`src/rtl/im_loader_pkg.sv`:
```
// -----------------------------------------------------------------------------
// im_loader_pkg
//   Shared constants for the instruction-memory loader:
//     - loader FSM state encodings (3-bit, plain localparams so that older
//       tools and hand-written decoders can use the same values)
//     - frame field widths
//     - small helpers for state decoding and capacity arithmetic
// -----------------------------------------------------------------------------
package im_loader_pkg;

  // Loader FSM state encodings
  localparam logic [2:0] LD_IDLE = 3'd0;
  localparam logic [2:0] LD_LEN0 = 3'd1;  // waiting for length high byte
  localparam logic [2:0] LD_LEN1 = 3'd2;  // waiting for length low byte
  localparam logic [2:0] LD_DATA = 3'd3;  // streaming 4*N data bytes
  localparam logic [2:0] LD_CSUM = 3'd4;  // waiting for XOR checksum byte
  localparam logic [2:0] LD_DONE = 3'd5;  // image verified, core released
  localparam logic [2:0] LD_ERR  = 3'd6;  // overflow or checksum mismatch

  // Frame field widths
  localparam int LEN_W  = 16;  // big-endian word count
  localparam int BYTE_W = 8;
  localparam int WORD_W = 32;

  // States in which the loader consumes stream bytes.
  function automatic logic is_busy_state(input logic [2:0] s);
    return (s == LD_LEN0) || (s == LD_LEN1) || (s == LD_DATA) || (s == LD_CSUM);
  endfunction

  // States from which a new load may be launched by start.
  function automatic logic is_launch_state(input logic [2:0] s);
    return (s == LD_IDLE) || (s == LD_DONE) || (s == LD_ERR);
  endfunction

  // Instruction-memory capacity in words, one bit wider than the length
  // field so that a full 16-bit count can be compared without overflow.
  function automatic logic [LEN_W:0] max_words(input int addr_w);
    return (LEN_W + 1)'(1) << addr_w;
  endfunction

endpackage

```
`src/rtl/im_loader_byte_packer.sv`:
```
// -----------------------------------------------------------------------------
// im_loader_byte_packer
//   Assembles big-endian 32-bit words from a byte stream. The first byte of
//   a word ends up in bits [31:24], the fourth in [7:0].
//
//   word_o / word_valid_o are combinational: on the cycle the fourth byte is
//   presented with byte_valid_i high, word_o already holds the complete word
//   and word_valid_o pulses, so the parent can register the memory write in
//   the same edge that accepts the byte.
//
// Ports
//   clk           in   system clock
//   rst           in   asynchronous active-low reset
//   clear_i       in   drop any partial word, restart at byte 0
//   byte_valid_i  in   byte_i is accepted at this edge
//   byte_i        in   stream byte
//   word_o        out  assembled word (valid when word_valid_o)
//   word_valid_o  out  fourth byte of a word is being accepted
// -----------------------------------------------------------------------------
module im_loader_byte_packer
  import im_loader_pkg::*;
(
  input  logic              clk,
  input  logic              rst,
  input  logic              clear_i,
  input  logic              byte_valid_i,
  input  logic [BYTE_W-1:0] byte_i,
  output logic [WORD_W-1:0] word_o,
  output logic              word_valid_o
);

  logic [1:0]  cnt_q, cnt_d;
  logic [23:0] shift_q, shift_d;   // first three bytes of the current word

  always_comb begin
    cnt_d   = cnt_q;
    shift_d = shift_q;
    if (clear_i) begin
      cnt_d   = 2'd0;
      shift_d = 24'd0;
    end else if (byte_valid_i) begin
      // counter wraps naturally from 3 back to 0 after a full word
      cnt_d   = cnt_q + 2'd1;
      shift_d = {shift_q[15:0], byte_i};
    end
  end

  always_ff @(posedge clk or negedge rst) begin
    if (!rst) begin
      cnt_q   <= 2'd0;
      shift_q <= 24'd0;
    end else begin
      cnt_q   <= cnt_d;
      shift_q <= shift_d;
    end
  end

  assign word_o       = {shift_q, byte_i};
  assign word_valid_o = byte_valid_i && !clear_i && (cnt_q == 2'd3);

endmodule

```
`src/rtl/im_loader.sv`:
```
// -----------------------------------------------------------------------------
// im_loader
//   Receives a program image as a valid/ready byte stream and writes it into
//   the instruction memory from word 0 upward. The mips core is held in reset
//   (cpu_rst=1) until a complete image with a matching checksum is loaded.
//
//   Frame: N[15:8], N[7:0], then 4*N data bytes (big-endian words), then one
//   XOR checksum byte covering the data bytes only.
//
// Parameters
//   IM_ADDR_W     IM word-address width (capacity 2**IM_ADDR_W words, <= 16)
//
// Ports
//   clk           in   system clock, rising edge
//   rst           in   asynchronous active-low reset
//   start         in   begin a new load (honoured in IDLE/DONE/ERR only)
//   rx_data       in   stream byte
//   rx_valid      in   rx_data valid
//   rx_ready      out  byte accepted this cycle if rx_valid
//   im_we         out  IM write strobe, one cycle per word
//   im_addr       out  IM word address
//   im_wdata      out  IM write data
//   cpu_rst       out  active-high reset to the core, low only in DONE
//   busy          out  load in progress
//   done          out  image loaded and verified (level)
//   err           out  length overflow or checksum mismatch (level)
//   words_loaded  out  words written in the current load
//
// All outputs are registers. Status outputs are loaded from the next-state
// value so that they always agree with the state register.
// -----------------------------------------------------------------------------
module im_loader
  import im_loader_pkg::*;
#(
  parameter int IM_ADDR_W = 10
) (
  input  logic                 clk,
  input  logic                 rst,
  input  logic                 start,
  input  logic [7:0]           rx_data,
  input  logic                 rx_valid,
  output logic                 rx_ready,
  output logic                 im_we,
  output logic [IM_ADDR_W-1:0] im_addr,
  output logic [31:0]          im_wdata,
  output logic                 cpu_rst,
  output logic                 busy,
  output logic                 done,
  output logic                 err,
  output logic [IM_ADDR_W:0]   words_loaded
);

  localparam logic [LEN_W:0] MAX_WORDS = max_words(IM_ADDR_W);

  // ---------------------------------------------------------------------------
  // State and datapath registers
  // ---------------------------------------------------------------------------
  logic [2:0]           state_q, state_d;
  logic [BYTE_W-1:0]    len_hi_q, len_hi_d;
  logic [LEN_W-1:0]     len_q, len_d;
  logic [BYTE_W-1:0]    xor_q, xor_d;
  // words_loaded doubles as the word index of the next write
  logic [IM_ADDR_W:0]   wl_q, wl_d;

  logic                 im_we_q, im_we_d;
  logic [IM_ADDR_W-1:0] im_addr_q, im_addr_d;
  logic [WORD_W-1:0]    im_wdata_q, im_wdata_d;
  logic                 rx_ready_q, busy_q, done_q, err_q, cpu_rst_q;

  // ---------------------------------------------------------------------------
  // Handshake and helpers
  // ---------------------------------------------------------------------------
  logic                 accept;
  logic                 start_load;
  logic                 data_byte;
  logic [LEN_W-1:0]     len_full;
  logic                 last_word;
  logic [WORD_W-1:0]    packed_word;
  logic                 packed_valid;

  // rx_ready_q is high exactly in the busy states, so it is the handshake gate.
  assign accept     = rx_valid && rx_ready_q;
  assign start_load = start && is_launch_state(state_q);
  assign data_byte  = accept && (state_q == LD_DATA);
  assign len_full   = {len_hi_q, rx_data};
  // The word completing now is the last one when index+1 reaches N.
  assign last_word  = ((LEN_W + 1)'(wl_q) + (LEN_W + 1)'(1)) == {1'b0, len_q};

  im_loader_byte_packer u_packer (
    .clk          (clk),
    .rst          (rst),
    .clear_i      (start_load),
    .byte_valid_i (data_byte),
    .byte_i       (rx_data),
    .word_o       (packed_word),
    .word_valid_o (packed_valid)
  );

  // ---------------------------------------------------------------------------
  // Next-state logic
  // ---------------------------------------------------------------------------
  always_comb begin
    state_d = state_q;
    unique case (state_q)
      LD_IDLE, LD_DONE, LD_ERR: begin
        if (start) state_d = LD_LEN0;
      end
      LD_LEN0: begin
        if (accept) state_d = LD_LEN1;
      end
      LD_LEN1: begin
        if (accept) begin
          if ({1'b0, len_full} > MAX_WORDS) begin
            state_d = LD_ERR;
          end else if (len_full == '0) begin
            // empty image: go straight to the checksum byte
            state_d = LD_CSUM;
          end else begin
            state_d = LD_DATA;
          end
        end
      end
      LD_DATA: begin
        if (packed_valid && last_word) state_d = LD_CSUM;
      end
      LD_CSUM: begin
        if (accept) state_d = (rx_data == xor_q) ? LD_DONE : LD_ERR;
      end
      default: state_d = LD_IDLE;
    endcase
  end

  // ---------------------------------------------------------------------------
  // Datapath next values
  // ---------------------------------------------------------------------------
  always_comb begin
    len_hi_d   = len_hi_q;
    len_d      = len_q;
    xor_d      = xor_q;
    wl_d       = wl_q;
    im_we_d    = 1'b0;
    im_addr_d  = im_addr_q;
    im_wdata_d = im_wdata_q;

    if (start_load) begin
      len_hi_d = '0;
      len_d    = '0;
      xor_d    = '0;
      wl_d     = '0;
    end else begin
      if (accept && (state_q == LD_LEN0)) len_hi_d = rx_data;
      if (accept && (state_q == LD_LEN1)) len_d    = len_full;
      if (data_byte)                      xor_d    = xor_q ^ rx_data;
      // Word write is registered here, so the strobe, address, data and the
      // incremented count all appear together in the following cycle.
      if (packed_valid) begin
        im_we_d    = 1'b1;
        im_addr_d  = wl_q[IM_ADDR_W-1:0];
        im_wdata_d = packed_word;
        wl_d       = wl_q + 1'b1;
      end
    end
  end

  // ---------------------------------------------------------------------------
  // Registers
  // ---------------------------------------------------------------------------
  always_ff @(posedge clk or negedge rst) begin
    if (!rst) begin
      state_q    <= LD_IDLE;
      len_hi_q   <= '0;
      len_q      <= '0;
      xor_q      <= '0;
      wl_q       <= '0;
      im_we_q    <= 1'b0;
      im_addr_q  <= '0;
      im_wdata_q <= '0;
      rx_ready_q <= 1'b0;
      busy_q     <= 1'b0;
      done_q     <= 1'b0;
      err_q      <= 1'b0;
      cpu_rst_q  <= 1'b1;
    end else begin
      state_q    <= state_d;
      len_hi_q   <= len_hi_d;
      len_q      <= len_d;
      xor_q      <= xor_d;
      wl_q       <= wl_d;
      im_we_q    <= im_we_d;
      im_addr_q  <= im_addr_d;
      im_wdata_q <= im_wdata_d;
      rx_ready_q <= is_busy_state(state_d);
      busy_q     <= is_busy_state(state_d);
      done_q     <= (state_d == LD_DONE);
      err_q      <= (state_d == LD_ERR);
      cpu_rst_q  <= (state_d != LD_DONE);
    end
  end

  assign rx_ready     = rx_ready_q;
  assign im_we        = im_we_q;
  assign im_addr      = im_addr_q;
  assign im_wdata     = im_wdata_q;
  assign cpu_rst      = cpu_rst_q;
  assign busy         = busy_q;
  assign done         = done_q;
  assign err          = err_q;
  assign words_loaded = wl_q;

endmodule

```
`config.mk`:
```
export PLATFORM = asap7
export DESIGN_NAME = im_loader
export DESIGN_NICKNAME = d
export VERILOG_FILES = /design/src/rtl/im_loader_pkg.sv /design/src/rtl/im_loader_byte_packer.sv /design/src/rtl/im_loader.sv
export SDC_FILE = /design/constraint.sdc
export NUM_CORES = 1
export LEC_CHECK = 0
export BUFFER_PORTS_ARGS = -buffer_cell BUFx2_ASAP7_75t_R
export CORE_ASPECT_RATIO = 1.1
export CORE_UTILIZATION = 35
export CORNER = BC
export DETAILED_ROUTE_END_ITERATION = 8
export PLACE_DENSITY = 0.67
export SYNTH_ARGS = -nofsm -noshare
export SYNTH_HDL_FRONTEND = slang
export SYNTH_HIERARCHICAL = 1
export SYNTH_MINIMUM_KEEP_SIZE = 0
export SYNTH_SLANG_ARGS = --single-unit
```
`constraint.sdc`:
```
# times in ps, capacitances in fF
create_clock -name clk -period 410 [get_ports clk]
set_input_delay 20.5 -clock clk [delete_from_list [all_inputs] [get_ports clk]]
set_output_delay 20.5 -clock clk [all_outputs]
set_load 1 [all_outputs]
```
==> results of run 1 <==
-- repair_timing --
item,4_1_cts,5_1_grt
hold buffers,11,0
endpoints found under the hold margin,65,0
gates resized for setup,0,0
-- cell usage after synthesis (all sizes together) --
| master | count |
|---|---|
| AOI221 | 1 |
| NAND2 | 65 |
| XNOR2 | 23 |
| AND4 | 7 |
| OA211 | 55 |
| AO211 | 1 |
| OR5 | 1 |
| OR2 | 7 |
| TIEHI | 2 |
| AND3 | 48 |
| AO221 | 1 |
| AO21 | 48 |
| AO32 | 1 |
| MAJ | 1 |
| XOR2 | 8 |
| BUF | 52 |
| OR4 | 9 |
| NOR2 | 7 |
| NAND3 | 3 |
| AO31 | 1 |
| AND5 | 3 |
| AND2 | 10 |
| OAI21 | 3 |
| DFFASRHQN | 119 |
| AOI211 | 2 |
| NOR3 | 4 |
| INV | 106 |
| AOI21 | 11 |
| OA21 | 24 |
| OR3 | 18 |
-- where the power goes --
group | internal (W) | switching [W] | total (W)
logic | 0.000461 | 0.000378 | 0.000839
clock network | 0.000345 | 0.000183 | 0.000527
registers | 0.000665 | 0.000134 | 0.000799
-- cells by family (layout without fill, tap and decap cells) --
logic type,count (synthesis),count (layout)
xor+xnor,31,31
flops,119,119
simple gates,182,182
fa+ha+maj,1,1
buf+inv,158,227
compound gates,148,148
other cells,2,119
-- metrics by stage --
| stage | setup slack, ps | total power, W | hold slack, ps |
|---|---|---|---|
| CTS | 51.38 | 0.002172 | 1.877 |
| detailed placement | 52.57 | 0.001644 | 47.86 |
| finish | 51.61 | 0.002165 | -0.9770 |
| floorplan | 2.388 | 0.001495 | -5.292 |
| global route | 40.77 | 0.002237 | 1.948 |
| global placement | 56.34 | 0.001637 | 47.82 |
-- critical path, delay by kind of cell, from the launching register on --
family | cells | cell delay (ps)
DFF | 1 | 58
buffers and inverters | 4 | 53
AOI/OAI and AO/OA | 5 | 109
and+or+nand+nor | 5 | 123
-- sequential cells by signal (all words and copies together), names as in the netlist, 2 cells and up --
signal / flops
state_q: 3
xor_q: 8
u_packer/shift_q: 24
len_q: 16
im_wdata: 32
words_loaded: 11
len_hi_q: 8
u_packer/cnt_q: 2
im_addr: 10
-- layer usage --
layer	part of all wire, %	GRT usage, %	up-vias
M1	-	-	2331
M2	39	15.30	3504
M7	0	0	-
M3	48	12.52	321
M5	3.4	2.261	0
M4	9.1	2.083	60
M6	0	0	0
-- how the worst max path moves through the flow --
stage,from,endpoint,slack (ps),depth (start not counted)
floorplan,state_q[2],err,2,18
global placement,state_q[1],err,56,13
detailed placement,state_q[1],err,53,13
CTS,state_q[1],err,51,13
global route,state_q[0],err,41,14
finish,state_q[0],err,52,14
-- area by class of cell --
type / instances / area share (%)
repair buffers: 90 / 6.159
inverters: 106 / 4.391
well taps: 124 / 3.320
tie cells: 119 / 4.780
clock buffers: 27 / 4.673
flip-flops and latches: 119 / 41.42
multi-input cells: 362 / 34.93
clock inverters: 4 / 0.3213
==> results.tsv, run 1 <==
metric	value	unit
hold_slack	-0.9770	ps
cts_max_level	4	
rr_worst_depth	14	
pin_count	71	
fin_cells	951	
vias_per_cell	6.536	
grt_use_total	6.524	%
synth.area.top_cells	DFFASRHQNx1 49%, OA211x2 6.9%, NAND2x1 6.0%	
multi_input_area	38.04	sq um
dieArea	333.5	sq um
start_util	35.80	%
power_leakage	52.38	nW
core_area	258.5	sq um
regArea	45.11	sq um
rsz0062_at_grt	no	
r2r_end	err	
dr_wl_m4	160	microns
numCtsBuffers	17	
clockRootBuffer	BUFx4	
fin_crit_sh	87.41	%
placed_cell_area	102.7	sq um
synth_cells	641	
start_kind	flip-flop	
cp_max_fo	6	
worstPathRequired	458	ps
dr.first_iter.drc_count	149	
fillers	1279	
ys_ff_latch	119	
dp_hpwl	1223	microns
die-height	19.05	microns
wirelength	1758	microns
drc	0	
path_cells	BUFx3 -> INVx1 -> OR3x1 -> AO21x2 -> INVx1 -> OR4x1 -> INVx1 -> AND5x1 -> AND4x1 -> OA211x2 -> AND5x1 -> OA211x2 -> OA21x2 -> OA211x2	
worst_slew_pin_slew	235.2	ps
avgSynthCellArea	0.1444	sq um
crit_type	flip-flop to flip-flop	
routedLengthm2	687	microns
grt_overflow_total	0	
crit_path_max_incr_delay	58	ps
area_growth	17.66	%
synth_fa_ha_area_share	0.1418	%
slew_viol_final	0	
grt_pass1_wl	2816	microns
ant_nets	0	
peakVddDrop	4668	uV
finClkSkew	3.212	ps
ys_seq_area_share	48.74	%
synth_compound_area_share	17.27	%
grt_pass1_vias	5535	
arrival	407	ps
final_nets	827	
endpoint_kind	flip-flop	
worstReg2RegStart	state_q[0]	
status	complete, but fails checks	
hold_path.class	input pin to asynchronous set/reset pin	
wl_m3	849	microns
setup_violations	0	
reg2reg_slack	52	ps
max_freq	2790	MHz
synth_comb_area_leader	simple AND/OR/NAND/NOR gates	
max_slew_margin	26.49	%
dr.pass1.iters	3	
n_antenna_cell	0	
die_w	17.50	microns
powerDensity	19880	nW/um^2
synth_top_area_share	48.74	%
violations	hold timing	
finalInstanceArea	108.9	sq um
clk_latency	61	ps
slowest_stage	DFFASRHQNx1	
cts_sinks	119	
drive_above_1_share	31.32	%
synth_cell_types	40	
portBuffers	70	
dp_cells	909	
yosysTopAreaCell	DFFASRHQNx1	
final_util	42.12	%
yosysWarnings	33	
period_minus_slack	358.4	ps
wl_per_cell	1.849	microns
finalSetupTns	0	ps
num_rows	62	
synthXorXnorAreaFrac	5.388	%
clockBufferDepth	2	
yosys.area_share.simple	18.29	%
hold_violations	3	
num_vias	6216	
cts_tree	built	
layout_common_cells	119 x DFFASRHQNx1, 119 x TIEHIx1, 105 x INVx1, 82 x BUFx2, 64 x NAND2x1	
clkSlewWorstSetupHoldPaths	11	ps
grt_max_degree	85	
synth_area	92.55	sq um
place_congestion	0.5512	
post-cts-setup-buffers	0	
drv_cap	0	
No activity file was read; power rests on OpenSTA's default activity.
==> run 2, diff against run 1 <==
Settings changed: CORE_UTILIZATION 35 to 54, PLACE_DENSITY 0.67 to 0.89.
==> run 2 against run 1 <==
The flow now finishes without violations. Critical endpoint unchanged. Total power shrank 1.6%. Clock-buffer cell count shrank 5. Final cell count shrank 2.4%. Utilization grew 22 points. Non-clock buffer count is the same. First-iteration DRC count grew 11%. Wire length shrank 3.6%. Die area shrank 32%. Clock power shrank 7.0%. Global-route usage grew 2.9 points. Worst setup slack gained 0.78 ps.
==> results.tsv, run 2 (synthesis gave the netlist of run 1 again) <==
metric	value	unit	change
status	finished, final reports clean		
ant_nets	0		unchanged
dr.first_iter.drc_count	166		+11%
dp_worst_setup_slack	58.53	ps	+5.963 ps
dp_hpwl	1161	microns	-5.1%
start_kind	flip-flop		
cts_tree	built		
powerDensity	19750	nW/um^2	-0.66%
dr.pass1.iters	4		+1
seq_power_share	37.4	%	+0.5 points
hold_slack	1.013	ps	+1.990 ps
core_area	167.7	sq um	-35%
period_minus_slack	357.6	ps	-0.7786 ps
clk_latency	62	ps	about the same
portBuffers	70		unchanged
dieArea	227.8	sq um	-32%
drc	0		unchanged
max_slew_margin	25.25	%	-1.2 points
worst_slew_pin_slew	239.2	ps	+3.944 ps
placed_cell_area	101.9	sq um	-0.71%
cp_max_fo	19		+13
finClkSkew	3.759	ps	+0.5468 ps
start_util	55.20	%	+19 points
numCtsBuffers	17		unchanged
peakVddDrop	4241	uV	-9.1%
place_congestion	0.5448		-1.2%
internal_power	0.001424	W	-3.2%
area_growth	16.56	%	
post-cts-setup-buffers	0		unchanged
finalPower	0.002130	W	-1.6%
reg2reg_slack	52	ps	about the same
wirelength	1695	microns	-3.6%
power_leakage	51.99	nW	-0.74%
arrival	404	ps	-3 ps
fin_crit_sh	87.22	%	-0.19 points
grt_use_total	9.468	%	+2.9 points
vias_per_cell	6.741		+3.1%
p_comb_share	39.5	%	+0.8 points
pin_count	71		unchanged
cts_sinks	119		unchanged
num_rows	50		-19%
layout_common_cells	119 x DFFASRHQNx1, 119 x TIEHIx1, 105 x INVx1, 81 x BUFx2, 64 x NAND2x1		
swShare	33.16	%	+1.1 points
grt_pass1_vias	5670		+2.4%
clockBufferDepth	2		unchanged
largest_reg_flops	32		unchanged
grt_overflow_total	0		unchanged
max_freq	2796	MHz	+0.22%
finalInstanceArea	107.9	sq um	-0.94%
slew_viol_final	0		unchanged
pwr-share-clk	23.0	%	-1.4 points
fin_ws	52.39	ps	+0.7786 ps
wl_per_cell	1.827	microns	-1.2%
grt_max_degree	89		+4.7%
clockRootBuffer	BUFx4		
grt_pass1_wl	2769	microns	-1.7%
endpoint_kind	flip-flop		
hold_path.class	input pin to asynchronous set/reset pin		
rsz0062_at_grt	no		
p_switching	0.0007064	W	+1.8%
holdBufCountCts	11		unchanged
setup_violations	0		unchanged
hold_violations	0		-3
crit_type	flip-flop to flip-flop		
final_nets	827		unchanged
drive_above_1_share	31.40	%	+0.083 points
n_antenna_cell	0		unchanged
die-height	15.73	microns	-17%
cts.repair.resized	0		unchanged
worstPathRequired	456	ps	-2 ps
num_vias	6256		+0.64%
drv_cap	0		unchanged
clkSlewWorstSetupHoldPaths	12	ps	about the same
die_w	14.48	microns	-17%
cts_max_level	4		unchanged
finalSetupTns	0	ps	unchanged
[run 2: stage by stage]
stage	utilization, %	instances
floorplan	-	758
global placement	60.79	884
detailed placement	60.79	884
CTS	64.30	927
global route	64.34	928
finish	64.34	928
[run 2: worst paths after layout]
kind | from | end | cells past startpoint
min in group clk | start | state_q[1] | 4
hold / removal | rst | im_addr[4] | 3
hold reg to reg | im_wdata[28] | im_wdata[28] | 2
max in group asynchronous | rst | xor_q[4] | 4
setup reg to reg | state_q[1] | err | 13
setup / recovery | state_q[1] | err | 13
[run 2: critical path, cell delays in order, from the launching register on]
cell,delay (ps)
DFFASRHQNx1,59
NOR2x1,17
NAND2x1,13
NOR2x1,29
INVx11,14
OR4x1,28
INVx1,9
AND5x1,32
AND4x1,22
OA211x2,19
AND5x1,28
OA211x2,24
OA21x2,24
OA211x2,21
[run 2: layout make-up]
class / instances / area [sq um]
fill: 832 / 59.79
tie: 119 / 5.205
multi-input combinational: 362 / 38.04
tap: 100 / 2.916
timing repair buffer: 90 / 6.751
clock inverter: 10 / 0.8311
clock buffer: 22 / 4.243
sequential: 119 / 45.11
inverter: 106 / 4.782
[run 2: power by group through the flow]
stage                     Sequential, W  Combinational (W)  Clock, W
after floorplan                0.000782           0.000713         0
after global placement         0.000802           0.000826         0
after detailed placement       0.000805           0.000836         0
after CTS                      0.000797           0.000844  0.000492
after global routing           0.000808           0.000883  0.000510
final                          0.000798           0.000842  0.000490
[run 2: metal layers]
layer	vias up	routed length [microns]	track usage [%]
M1	2332	-	-
M2	3416	550	20.78
M3	448	887	19.72
M4	60	205	2.927
M5	0	51	2.942
M6	0	0	0
M7	-	0	0
==> run 3, diff against run 2 <==
Settings changed: CORE_UTILIZATION 54 to 59, PLACE_DENSITY 0.89 to 0.92.
Clock period 410 ps to 430 ps, I/O delays scaled along.
==> run 3 against run 2 <==
The flow now finishes with violations (hold timing). Utilization grew 6.1 points. Clock skew is 0.22 ps lower. Sequential power fell by 3.9%. Worst setup slack gained 6.7 ps. Global-route usage up 0.86 points. Register-to-register slack improved by 7 ps.
==> results.tsv, run 3 (synthesis gave the netlist of run 1 again) <==
metric	value	unit	change
post-cts-setup-buffers	0		unchanged
slew_viol_final	0		unchanged
arrival	419	ps	+15 ps
peakVddDrop	4560	uV	+7.5%
dp_hpwl	1187	microns	+2.2%
area_growth	17.25	%	
fillers	699		-16%
cts_sinks	119		unchanged
largest_reg_flops	32		unchanged
layout_common_cells	119 x DFFASRHQNx1, 119 x TIEHIx1, 105 x INVx1, 85 x BUFx2, 64 x NAND2x1		
num_vias	6405		+2.4%
portBuffers	70		unchanged
core_area	154.0	sq um	-8.2%
dieArea	211.0	sq um	-7.4%
endpoint_kind	flip-flop		
max_slew_margin	38.38	%	+13 points
crit_start	state_q[0]		
vias_per_cell	6.924		+2.7%
reg2reg_slack	59	ps	+7 ps
num_rows	48		-4.0%
dr.first_iter.drc_count	274		+65%
setup_violations	0		unchanged
placed_cell_area	101.7	sq um	-0.26%
worstReg2RegStart	state_q[0]		
cts.repair.resized	0		unchanged
pin_count	71		unchanged
start_kind	flip-flop		
cts_tree	built		
finalPower	0.002082	W	-2.3%
die-height	15.14	microns	-3.8%
grt_pass1_vias	5865		+3.4%
endpoint	err		
grt_max_degree	95		+6.7%
dr.pass1.iters	4		unchanged
grt_overflow_total	0		unchanged
finalSetupTns	0	ps	unchanged
start_util	60.11	%	+4.9 points
power_leakage	52.81	nW	+1.6%
numCtsBuffers	17		unchanged
max_freq	2696	MHz	-3.6%
clockBufferDepth	2		unchanged
worst_slew_pin_slew	197.2	ps	-41.99 ps
finalInstanceArea	108.5	sq um	+0.60%
grt_pass1_wl	2796	microns	+0.98%
crit_type	flip-flop to flip-flop		
rr_worst_depth	13		unchanged
place_congestion	0.5520		+1.3%
worstPathRequired	478	ps	+22 ps
hold_violations	1		+1
ant_nets	0		unchanged
grt_use_total	10.32	%	+0.86 points
n_antenna_cell	0		unchanged
clkSlewWorstSetupHoldPaths	11	ps	about the same
clockRootBuffer	BUFx4		
drc	0		unchanged
finClkSkew	3.542	ps	-0.2174 ps
drv_cap	0		unchanged
period_minus_slack	370.9	ps	+13.28 ps
wl_per_cell	1.877	microns	+2.8%
hold_slack	-0.4531	ps	-1.466 ps
status	complete, but fails checks		
cp_max_fo	19		unchanged
drive_above_1_share	31.48	%	+0.083 points
r2r_end	err		
multi_input_area	38.04	sq um	unchanged
wirelength	1736	microns	+2.4%
regArea	45.11	sq um	unchanged
powerDensity	19190	nW/um^2	-2.8%
die_w	13.94	microns	-3.7%
cts_max_level	4		unchanged
clk_latency	61	ps	about the same
hold_path.class	input pin to asynchronous set/reset pin		
final_util	70.48	%	+6.1 points
fin_crit_sh	86.25	%	-0.97 points
final_nets	828		+0.12%
violations	hold timing		
rsz0062_at_grt	no		
[run 3: changes by cell type in the layout (fill, tap and decap cells not counted), sizes merged]
cell	change
INV	-6
BUF	+7
[run 3: metrics by stage]
| step | cells | worst slack (ps) | hold WS [ps] |
|---|---|---|---|
| 3_3_place_gp | 879 | 67.90 | 47.62 |
| 4_1_cts | 921 | 62.53 | 0.3758 |
| 5_1_grt | 925 | 48.57 | 0.9183 |
| 3_5_place_dp | 879 | 64.45 | 47.86 |
| 2_1_floorplan | 758 | 15.20 | -4.292 |
| 6_report | 925 | 59.11 | -0.4531 |
[run 3: repair_timing]
action / 4_1_cts / 5_1_grt
endpoints found under the setup margin: 0 / 0
hold buffers: 10 / 3
endpoints found under the hold margin: 42 / 32
[run 3: worst min-delay path by stage]
| stage | startpoint | end | depth (start not counted) |
|---|---|---|---|
| finish | rst | u_packer/shift_q[13] | 4 |
| global route | rst | u_packer/shift_q[13] | 4 |
| CTS | rst | im_wdata[5] | 1 |
| detailed placement | im_wdata[21] | im_wdata[21] | 2 |
| global placement | im_wdata[25] | im_wdata[25] | 2 |
| floorplan | rst | cpu_rst | 0 |
[run 3: cell type report]
class	instances	area share, %
clock buffer	28	4.864
inverter	106	4.407
sequential	119	41.57
tap	96	2.580
clock inverter	4	0.2821
multi-input combinational	362	35.05
tie	119	4.796
timing repair buffer	91	6.449
[run 3: critical path, stage by stage (launching register included)]
cell and delay, ps:
DFFASRHQNx1 68, NOR2x1 19, NAND2x1 15, NOR2x1 29
INVx11 15, OR4x1 28, INVx1 9, AND5x1 32
AND4x1 23, OA211x2 19, AND5x1 28, OA211x2 24
OA21x2 24, OA211x2 21
[run 3: power breakdown]
part	switching, W	internal [W]	leakage [nW]	total (W)
Clock	0.000171	0.000341	5.15	0.000513
Sequential	0.000134	0.000633	13.1	0.000767
Combinational	0.000363	0.000440	34.5	0.000802
[run 3: per-layer routing]
layer  GRT usage [%]  wire, microns  vias to the layer above
M1                 -              -                     2334
M2             22.62            559                     3473
M3             21.58            908                      536
M4             3.414            221                       62
M5             2.880             46                        0
M6                 0              0                        0
M7                 0              0                        -
